**src/rtl/operand_fetch.sv**
```systemverilog
// operand_fetch: decode-stage operand fetch for an RV32 pipeline.
// It takes one instruction at a time from upstream and reads rs1/rs2 from a
// synchronous-read register file. It replays the read if writeback collides
// with the read edge. It forwards a same-cycle writeback into the operand
// capture, and keeps a held output coherent with later writebacks.
//
// Ports
//   clk, rst_n                 clock, async active-low reset
//   in_valid/in_ready          upstream handshake, in_instr/in_pc payload
//   rf_ra1/rf_ra2              register-file read addresses (zero-extended rs)
//   rf_dr1/rf_dr2              register-file registered read data
//   wb_we/wb_wa/wb_dw          writeback port to the register file (snooped)
//   flush                      synchronous kill of the in-flight instruction
//   out_valid/out_ready        downstream handshake
//   out_instr/out_pc           the fetched instruction and its PC
//   out_rs1_val/out_rs2_val    resolved operands
//
// state | meaning
// IDLE  | waiting for an instruction, in_ready=1
// ISSUE | read addresses presented; replays while writeback collides
// READ  | register file data valid; captured (or forwarded) at the edge
// OUT   | operands presented downstream, out_valid=1
module operand_fetch (
    input  logic        clk,
    input  logic        rst_n,
    input  logic        in_valid,
    output logic        in_ready,
    input  logic [31:0] in_instr,
    input  logic [31:0] in_pc,
    output logic [31:0] rf_ra1,
    output logic [31:0] rf_ra2,
    input  logic [31:0] rf_dr1,
    input  logic [31:0] rf_dr2,
    input  logic        wb_we,
    input  logic [31:0] wb_wa,
    input  logic [31:0] wb_dw,
    input  logic        flush,
    output logic        out_valid,
    input  logic        out_ready,
    output logic [31:0] out_instr,
    output logic [31:0] out_pc,
    output logic [31:0] out_rs1_val,
    output logic [31:0] out_rs2_val
);

    typedef enum logic [1:0] {IDLE, ISSUE, READ, OUT} state_t;

    state_t      state_q;
    logic [31:0] instr_q;
    logic [31:0] pc_q;
    logic [31:0] ra1_q;
    logic [31:0] ra2_q;
    logic [31:0] op1_q;
    logic [31:0] op2_q;

    logic        rs1_zero;
    logic        rs2_zero;
    logic        collision;
    logic        wb_hit1;
    logic        wb_hit2;

    assign rs1_zero  = (ra1_q == 32'd0);
    assign rs2_zero  = (ra2_q == 32'd0);

    // Full-width compare with x0 included: the register file suppresses both
    // reads on any write to a presented address, even a write to x0.
    assign collision = wb_we && ((wb_wa == ra1_q) || (wb_wa == ra2_q));

    // Forwarding never applies to x0; that operand is always zero.
    assign wb_hit1   = wb_we && (wb_wa == ra1_q) && !rs1_zero;
    assign wb_hit2   = wb_we && (wb_wa == ra2_q) && !rs2_zero;

    always_ff @(posedge clk or negedge rst_n) begin
        if (!rst_n) begin
            state_q <= IDLE;
            instr_q <= 32'd0;
            pc_q    <= 32'd0;
            ra1_q   <= 32'd0;
            ra2_q   <= 32'd0;
            op1_q   <= 32'd0;
            op2_q   <= 32'd0;
        end else if (flush) begin
            state_q <= IDLE;
        end else begin
            case (state_q)
                IDLE: begin
                    if (in_valid) begin
                        instr_q <= in_instr;
                        pc_q    <= in_pc;
                        ra1_q   <= {27'd0, in_instr[19:15]};
                        ra2_q   <= {27'd0, in_instr[24:20]};
                        state_q <= ISSUE;
                    end
                end
                ISSUE: begin
                    if (!collision) begin
                        state_q <= READ;
                    end
                end
                READ: begin
                    op1_q   <= wb_hit1 ? wb_dw : rf_dr1;
                    op2_q   <= wb_hit2 ? wb_dw : rf_dr2;
                    state_q <= OUT;
                end
                OUT: begin
                    if (out_ready) begin
                        state_q <= IDLE;
                    end else begin
                        // A held result must track writes to its sources.
                        if (wb_hit1) op1_q <= wb_dw;
                        if (wb_hit2) op2_q <= wb_dw;
                    end
                end
                default: state_q <= IDLE;
            endcase
        end
    end

    // in_ready is gated by rst_n so it reads 0 while reset is held and 1 in
    // the first cycle after release.
    assign in_ready    = rst_n && (state_q == IDLE);
    assign out_valid   = (state_q == OUT);
    assign out_instr   = instr_q;
    assign out_pc      = pc_q;
    assign rf_ra1      = ra1_q;
    assign rf_ra2      = ra2_q;
    // x0 operands are zero whatever the register file returned.
    assign out_rs1_val = rs1_zero ? 32'd0 : op1_q;
    assign out_rs2_val = rs2_zero ? 32'd0 : op2_q;

endmodule

```
**config.mk**
```make
export PLATFORM = ihp-sg13g2
export DESIGN_NAME = operand_fetch
export DESIGN_NICKNAME = d
export VERILOG_FILES = /design/src/rtl/operand_fetch.sv
export SDC_FILE = /design/constraint.sdc
export NUM_CORES = 1
export LEC_CHECK = 0
export BUFFER_PORTS_ARGS = -buffer_cell sg13g2_buf_2
export CAP_MARGIN = 20
export CORE_ASPECT_RATIO = 1.25
export CORE_MARGIN = 20
export CORE_UTILIZATION = 45
export DETAILED_ROUTE_END_ITERATION = 12
export PLACE_DENSITY = 0.9
export SKIP_CTS_REPAIR_TIMING = 1
export SLEW_MARGIN = 20
export SYNTH_ARGS = -nofsm -noshare
export SYNTH_HDL_FRONTEND = slang
export SYNTH_SLANG_ARGS = --single-unit
```
**constraint.sdc**
```tcl
create_clock -name clk -period 3.2 [get_ports clk]
set_clock_uncertainty 0.2 [all_clocks]
set_input_delay 0.64 -clock clk [delete_from_list [all_inputs] [get_ports clk]]
set_output_delay 0.64 -clock clk [all_outputs]
set_load 0.005 [all_outputs]
```
==> summary.md, run 1 <==
| Metric | Value |
|---|---|
| Fin. Hold Viols | 0 |
| Multi-input gate area | between 0.005 and 0.006 mm² |
| Xor-xnor portion of the synthesized cell area | under 10% |
| I/O pin count | between 300 and 400 |
| Reg-to-reg critical path startpoint | state_q[1]$_DFFE_PN0P_ |
| Final worst-path setup slack | between 0.6 and 0.7 ns |
| Simple-gate share of the synthesized area | approximately 20% |
| Port bufs | around 340 |
| R2R setup slack | approximately 1.2 ns |
| Root buf cell | buf_8 |
| Synth Instances | 781 |
| Utilization after layout | 63.32% |
| CTS Buffer Depth | 3 |
| CTS buffer count | 49 |
| Placed inst area | 0.01622 mm² |
| Number of antenna diodes | 0 |
| CP max-delay cell | and2_1 |
| Hold endpoint | op1_q[17]$_DFFE_PN0P_ |
| Total gr overflow | 0 |
| Synth warnings | 1 |
| Status | complete, but fails checks |
| Worst Hold Class | flop to flop |
| Unrepaired setup endpoints after global routing | no |
| Crit Path Max Fanout | 8 |
| Worst skew pair latency | between 0.3 and 0.4 ns |
| Vias in the first global route | 7355 |
| Filler cells | 1336 |
| Mapped cell area | ~0.013 mm² |
| Critical Path Most Common Cell | buf_1 |
| Via density | around 6 |
| Dpl hpwl | 33.17 mm |
| Worst path max stage delay | roughly 0.30 ns |
| CTS Sinks | 130 |
| Mux share of post-synthesis cell area | under 10% |
| WS Path Type | flop to output port |
| Final setup fails | 0 |
| Core Region | around 0.028 mm² |
| Max cap viols | 0 |
| Worst Hold Path Cells | 2 |
| Mean post-synth cell area | about 17 µm² |
| Share of the synthesized area in the top cell type | 49.15% |
| Synth cell types | 28 |
| Pins over their fanout limit | 1 |
| Layout area overhead | 36.87% |
| Largest net degree at the start of global routing | 17 |
| Min-delay src | op1_q[17]$_DFFE_PN0P_ |
| Placer congestion estimate | about 0.64 |
| CP Launch Type | flop |
| CP cell instances | nor4_1 > and2_1 > buf_1 > buf_1 > nor2_1 > buf_2 |
| TritonRoute pass-1 iters | 5 |
| Pre-CTS WS | roughly 0.60 ns |
| Critical path arrival | roughly 1.7 ns |
| Drt initial violations | 507 |
| Min Tclk post-route | between 2 and 3 ns |
| Final nets | between 1000 and 1500 |
| P per Cell Area | 376.7 mW/mm² |
| Leakage | between 700 and 800 nW |
| Setup TNS | 0 ns |
| Share of cells above drive strength 1 | between 30% and 40% |
| Gr usage total | roughly an eighth |
| Max frequency | ~400 MHz |
| Critical Path End Type | output port |
| Via Count | roughly 7300 |
| Worst Tran Pin Value | ~0.52 ns |
| Violated checks | max-fanout violations |
| Initial core utilization | between 40% and 50% |
| FP Rows | 49 |
| Post-synthesis compound-gate area fraction | between 10% and 20% |
| TritonCTS clock tree | built |
| R2R Path End | op2_q[16]$_DFFE_PN0P_ |
| R2R depth | 8 |
| H-tree depth | 5 |
| DR WL/cell | 33.84 µm |
| Max_slew headroom | between 70% and 80% |
| Full die area | between 0.04 and 0.05 mm² |
| Tap cells | 0 |
| Largest cells by area after synthesis | dfrbpq_1 (49%), mux2_1 (9.0%), a221oi_1 (7.3%), buf_1 (6.5%), nor2_1 (5.5%) |
| Design area | 0.01773 mm² |
| Clock slew at reported path FFs | 0.02 ns |
| Antenna violations before repair | 0 |
| Max VDD drop | about 14000 µV |
| Total wire length | about 40 mm |
| Seq cells post-synth | 130 |
| Largest family of logic cells by synthesized area | simple AND/OR/NAND/NOR gates |
| Drt drc | 0 |
| ANT nets after route | 0 |
| Die Ht | 229.7 µm |
| Seq/Total Area, Yosys | between 40% and 50% |
| Req. time, crit path | 2.36 ns |
| Crit share post-route | between 70 and 80% |
| First-pass GRT wire length | 58.10 mm |
| Chip width | 191.8 µm |
| Area leader, netlist | dfrbpq_1 |
| Seq. cell area | 0.006369 mm² |
| Slew Limit Fails | 0 |
worst max path at each step:
stage,to,from,cells past startpoint
final,out_rs1_val[9],out_instr[15]$_DFFE_PN0P_,6
after global routing,out_rs1_val[9],out_instr[15]$_DFFE_PN0P_,6
after CTS,out_rs2_val[14],out_instr[23]$_DFFE_PN0P_,6
after detailed placement,op2_q[28]$_DFFE_PN0P_,wb_wa[5],9
after global placement,op1_q[16]$_DFFE_PN0P_,wb_wa[5],8
after floorplan,op1_q[22]$_DFFE_PN0P_,wb_wa[5],7
layer usage:
| metal | up-vias | wire length [µm] | global-route usage [%] |
|---|---|---|---|
| Metal1 | 3571 | - | - |
| Metal5 | - | 6 | 0 |
| Metal4 | 2 | 2275 | 0.5958 |
| Metal2 | 3415 | 21850 | 32.51 |
| Metal3 | 336 | 16480 | 17.27 |
placed cells by master, fill, tap and decap left out:
| cell | netlist | final |
|---|---|---|
| nor4_1 | 39 | 39 |
| a22oi_1 | 2 | 2 |
| nor2_1 | 99 | 99 |
| buf_16 | 0 | 16 |
| nand2b_1 | 1 | 1 |
| or2_1 | 1 | 1 |
| nand3b_1 | 2 | 2 |
| nand4_1 | 1 | 1 |
| xor2_1 | 9 | 9 |
| a21oi_1 | 33 | 33 |
| mux2_1 | 64 | 64 |
| buf_8 | 0 | 33 |
| buf_2 | 21 | 339 |
| nor3_1 | 5 | 5 |
| dfrbpq_1 | 130 | 130 |
| or4_1 | 2 | 2 |
| nor2b_1 | 1 | 1 |
| and3_1 | 1 | 1 |
| tielo | 1 | 54 |
| nand2_2 | 1 | 1 |
| a221oi_1 | 65 | 65 |
| and2_1 | 4 | 4 |
| inv_1 | 71 | 73 |
| o21ai_1 | 2 | 2 |
| a21oi_2 | 1 | 1 |
| nand2_1 | 42 | 42 |
| buf_4 | 0 | 2 |
| and4_1 | 32 | 32 |
| nor4_2 | 2 | 2 |
| buf_1 | 116 | 111 |
| or3_1 | 33 | 33 |
cell type report:
type	instances	area share, %
clock buffer	49	8.482
clock inverter	2	0.06139
inverter	71	2.179
multi-input combinational	442	29.11
sequential	130	35.91
tie	54	2.210
timing repair buffer	452	22.05
logic make-up (layout without fill, tap and decap cells):
| kind of cell | after synthesis | after routing |
|---|---|---|
| and+or+nand+nor | 266 | 266 |
| DFF | 130 | 130 |
| xor gates and xnor gates | 9 | 9 |
| muxes | 64 | 64 |
| buffers and inverters | 208 | 574 |
| AOI/OAI and AO/OA | 103 | 103 |
| other | 1 | 54 |
sequential cells by signal (all words and copies together), names as in the netlist:
name	cells
op1_q	32
out_instr	32
out_pc	32
op2_q	32
state_q	2
synthesized netlist by cell type:
library cell and number:
nor2b_1 1, xor2_1 9, inv_1 71, or3_1 33, mux2_1 64, nand2b_1 1
buf_1 116, nor2_1 99, buf_2 21, nand2_1 42, or2_1 1, or4_1 2
nor4_1 39, dfrbpq_1 130, tielo 1, nor4_2 2, nand4_1 1, o21ai_1 2
a21oi_2 1, nand3b_1 2, a21oi_1 33, nor3_1 5, and4_1 32, nand2_2 1
a221oi_1 65, and3_1 1, a22oi_1 2, and2_1 4
stage by stage:
stage	std cells	hold WS, ns	total power (W)
2_1_floorplan	834	0.08472	0.003754
3_3_place_gp	1149	0.09644	0.004503
3_5_place_dp	1149	0.1001	0.004564
4_1_cts	1200	0.1084	0.006688
5_1_grt	1200	0.1192	0.006945
6_report	1200	0.1070	0.006680
power by group:
part / internal [W] / total (W) / switching (W)
Combinational: 0.000754 / 0.00147 / 0.000715
Sequential: 0.00294 / 0.00310 / 0.000163
Clock: 0.00148 / 0.00211 / 0.000628
Total: 0.00517 / 0.00668 / 0.00151
critical path: cells and delay by family, from the launching register on:
kind	cells	cell delay (ns)
flip-flops	1	0.24
AND/OR/NAND/NOR	3	0.61
buffers and inverters	3	0.46
Power figures use the tool's default switching activity.
==> run 2: changes to the inputs <==
--- a/config.mk
+++ b/config.mk
@@ -5,13 +5,14 @@
 export SDC_FILE = /design/constraint.sdc
 export NUM_CORES = 1
 export LEC_CHECK = 0
+export ABC_AREA = 1
 export BUFFER_PORTS_ARGS = -buffer_cell sg13g2_buf_2
 export CAP_MARGIN = 20
 export CORE_ASPECT_RATIO = 1.25
 export CORE_MARGIN = 20
-export CORE_UTILIZATION = 45
+export CORE_UTILIZATION = 44
 export DETAILED_ROUTE_END_ITERATION = 12
-export PLACE_DENSITY = 0.9
+export PLACE_DENSITY = 0.91
 export SKIP_CTS_REPAIR_TIMING = 1
 export SLEW_MARGIN = 20
 export SYNTH_ARGS = -nofsm -noshare
==> constraint.sdc (replaced) <==
create_clock -name clk -period 2.1 [get_ports clk]
set_clock_uncertainty 0.2 [all_clocks]
set_input_delay 0.42 -clock clk [delete_from_list [all_inputs] [get_ports clk]]
set_output_delay 0.42 -clock clk [all_outputs]
set_load 0.005 [all_outputs]
==> summary.md, run 2 <==
| Metric | Value |
|---|---|
| R2R depth | 11 (+3) |
| Root buf cell | buf_8 |
| Drt initial violations | 381 (-25%) |
| P per Cell Area | 641.4 mW/mm² (+70%) |
| Status | complete, but fails checks |
| Tap cells | 0 (unchanged) |
| Dpl hpwl | 31.70 mm (-4.4%) |
| TritonRoute pass-1 iters | 4 (-1) |
| Antenna violations before repair | 0 (unchanged) |
| Req. time, crit path | 1.48 ns (-0.88 ns) |
| Critical Path End Type | output port |
| Max frequency | 509.7 MHz |
| Total wire length | 38.13 mm (-6.1%) |
| I/O pin count | 392 (unchanged) |
| Commonest cells after routing, fill and taps aside | buf_2 (352), nand2_1 (244), dfrbpq_1 (130) |
| Synth cell types | 28 (unchanged) |
| Mapped cell area | 0.01327 mm² (+2.4%) |
| Port bufs | 337 (unchanged) |
| TritonCTS clock tree | built |
| Worst skew pair latency | 0.37 ns (about the same) |
| Area leader, netlist | dfrbpq_1 |
| Mean post-synth cell area | 15.64 µm² (-5.7%) |
| Synth Flop Type | dfrbpq_1 |
| Violated checks | max-fanout violations |
| Hold endpoint | out_instr[22]$_DFFE_PN0P_ |
| Hold Worst Slack | 0.03421 ns (-0.07280 ns) |
| Final worst-path setup slack | 0.1382 ns (-0.5366 ns) |
| Full die area | 0.04573 mm² (+3.8%) |
| R2R Path End | op2_q[28]$_DFFE_PN0P_ |
| Slew Limit Fails | 0 (unchanged) |
| Max VDD drop | 10210 µV (-24%) |
| Critical path arrival | 1.34 ns (-0.35 ns) |
| Clock slew at reported path FFs | 0.02 ns (about the same) |
| Synth Instances | 848 (+8.6%) |
| DR WL/cell | 29.83 µm (-12%) |
| CTS buffer count | 49 (unchanged) |
| Min Tclk post-route | between 1.5 and 2 ns |
| Utilization after layout | 61.36% (-2.0 points) |
| Total gr overflow | 0 (unchanged) |
| Fin. Hold Viols | 0 (unchanged) |
| Largest cells by area after synthesis | dfrbpq_1 (48%), nand2_1 (13%), mux2_1 (8.5%), nand2_2 (8.2%), nand3_1 (4.8%) |
| Core Region | 0.02930 mm² (+4.6%) |
| Largest net degree at the start of global routing | 17 (unchanged) |
| Most numerous cell in the Yosys netlist | nand2_1 |
| Share of cells above drive strength 1 | 40.92% (+8.1 points) |
| Share of the synthesized area in the top cell type | 48.00% (-1.1 points) |
| CTS Sinks | 130 (unchanged) |
| Layout area overhead | 35.53% |
| Vias in the first global route | 7268 (-1.2%) |
| Via density | 5.274 (-14%) |
| Worst Hold Class | input pin to flop |
| H-tree depth | 5 (unchanged) |
| Die Ht | 234.1 µm (+1.9%) |
| CTS Buffer Depth | 3 (unchanged) |
| Unrepaired setup endpoints after global routing | no |
| Reg-to-reg critical path startpoint | out_instr[21]$_DFFE_PN0P_ |
| Placed inst area | 0.01642 mm² (+1.3%) |
| Min-delay src | in_instr[22] |
| Final nets | 1476 (+5.6%) |
| Chip width | 195.3 µm (+1.8%) |
| Via Count | 6740 (-8.0%) |
| WS Path Type | flop to output port |
| Worst Tran Pin Value | 0.2467 ns (-0.2737 ns) |
| Crit share post-route | 93.42% |
| First-pass GRT wire length | 55.14 mm (-5.1%) |
| Setup TNS | 0 ns (unchanged) |
| Worst Hold Path Cells | 3 (+1) |
| Pins over their fanout limit | 1 (unchanged) |
| Placer congestion estimate | 0.6667 (+5.0%) |
| Commonest non-fill, non-tap cell in the layout | buf_2 |
| Design area | 0.01798 mm² (+1.4%) |
| Drt drc | 0 (unchanged) |
| Synth cell count leaders | nand2_1 (244), dfrbpq_1 (130), nand2_2 (100) |
| Crit Path Max Fanout | 7 (-1) |
| Gr usage total | 10.93% (-1.2 points) |
| CP Launch Type | flop |
| FP Rows | 50 (+2.0%) |
| Seq cells post-synth | 130 (unchanged) |
| Pre-CTS WS | 0.03419 ns (-0.5693 ns) |
| Seq/Total Area, Yosys | 48.00% (-1.1 points) |
| ANT nets after route | 0 (unchanged) |
| Leakage | 870.1 nW (+10%) |
| Initial core utilization | 45.28% (-0.99 points) |
| Max_slew headroom | 90.16% (+11 points) |
| Number of antenna diodes | 0 (unchanged) |
| Synth warnings | 1 (unchanged) |
| Max cap viols | 0 (unchanged) |
| Final setup fails | 0 (unchanged) |
| R2R setup slack | 0.31 ns (-0.85 ns) |
[run 2: changes by cell type after synthesis, moves of 10 or more]
cell / change
nand2_1: +202
nand2_2: +99
nor2_1: -81
nand3_1: +70
a221oi_1: -65
nor2b_1: +63
inv_1: -57
nor4_1: -39
or3_1: -33
and4_1: -32
a21oi_1: -30
buf_1: -30
buf_2: -10
buf_8: +10
[run 2: how the worst max path moves through the flow]
stage | from | end | cells after the start
6_report | out_instr[19]$_DFFE_PN0P_ | out_rs1_val[28] | 7
5_1_grt | out_instr[19]$_DFFE_PN0P_ | out_rs1_val[28] | 7
4_1_cts | out_instr[19]$_DFFE_PN0P_ | out_rs1_val[19] | 7
3_5_place_dp | wb_wa[6] | op2_q[9]$_DFFE_PN0P_ | 14
3_3_place_gp | wb_wa[6] | op2_q[6]$_DFFE_PN0P_ | 12
2_1_floorplan | wb_wa[5] | op1_q[21]$_DFFE_PN0P_ | 12
[run 2: worst max-delay path, stage by stage, from the launching register on]
cell,delay (ns)
dfrbpq_1,0.22
nor2_1,0.09
nand3_1,0.16
inv_2,0.08
buf_2,0.10
buf_1,0.16
nor2b_1,0.08
buf_2,0.09
[run 2: cell families after synthesis]
| kind of cell | after synthesis | share of synthesized area, % |
|---|---|---|
| AND/OR/NAND/NOR | 512 | 33.03 |
| flip-flops | 130 | 48.00 |
| buffers and inverters | 128 | 8.985 |
| multiplexers | 62 | 8.479 |
| XOR/XNOR | 8 | 0.8753 |
| AO/OA/AOI/OAI | 7 | 0.5741 |
| other | 1 | 0.05470 |
[run 2: per-stage QoR]
| stage | cells | power (W) |
|---|---|---|
| 4_1_cts | 1273 | 0.01156 |
| 6_report | 1278 | 0.01153 |
| 5_1_grt | 1278 | 0.01203 |
| 2_1_floorplan | 901 | 0.006825 |
| 3_3_place_gp | 1222 | 0.008246 |
| 3_5_place_dp | 1222 | 0.008353 |
[run 2: layer usage]
layer	vias up	part of all wire, %	global-route usage (%)	routed length (µm)
Metal1	3534	-	-	-
Metal2	3074	49	25.67	18760
Metal3	132	49	18.75	18690
Metal4	0	1.8	0	675
Metal5	-	0	0	0
[run 2: where the power goes]
part	switching, W	internal, W	total, W
logic	0.00130	0.00164	0.00294
clock network	0.000919	0.00226	0.00318
registers	0.000506	0.00491	0.00541
total	0.00272	0.00881	0.0115
[run 2: final cells by class]
class                           instances  area [µm²]
Clock buffer                           49        1504
Clock inverter                          2       10.89
Fill cell                            1440       11320
Inverter                               17       116.1
Multi-Input combinational cell        589        5699
Sequential cell                       130        6369
Tie cell                               54       391.9
Timing Repair Buffer                  437        3890
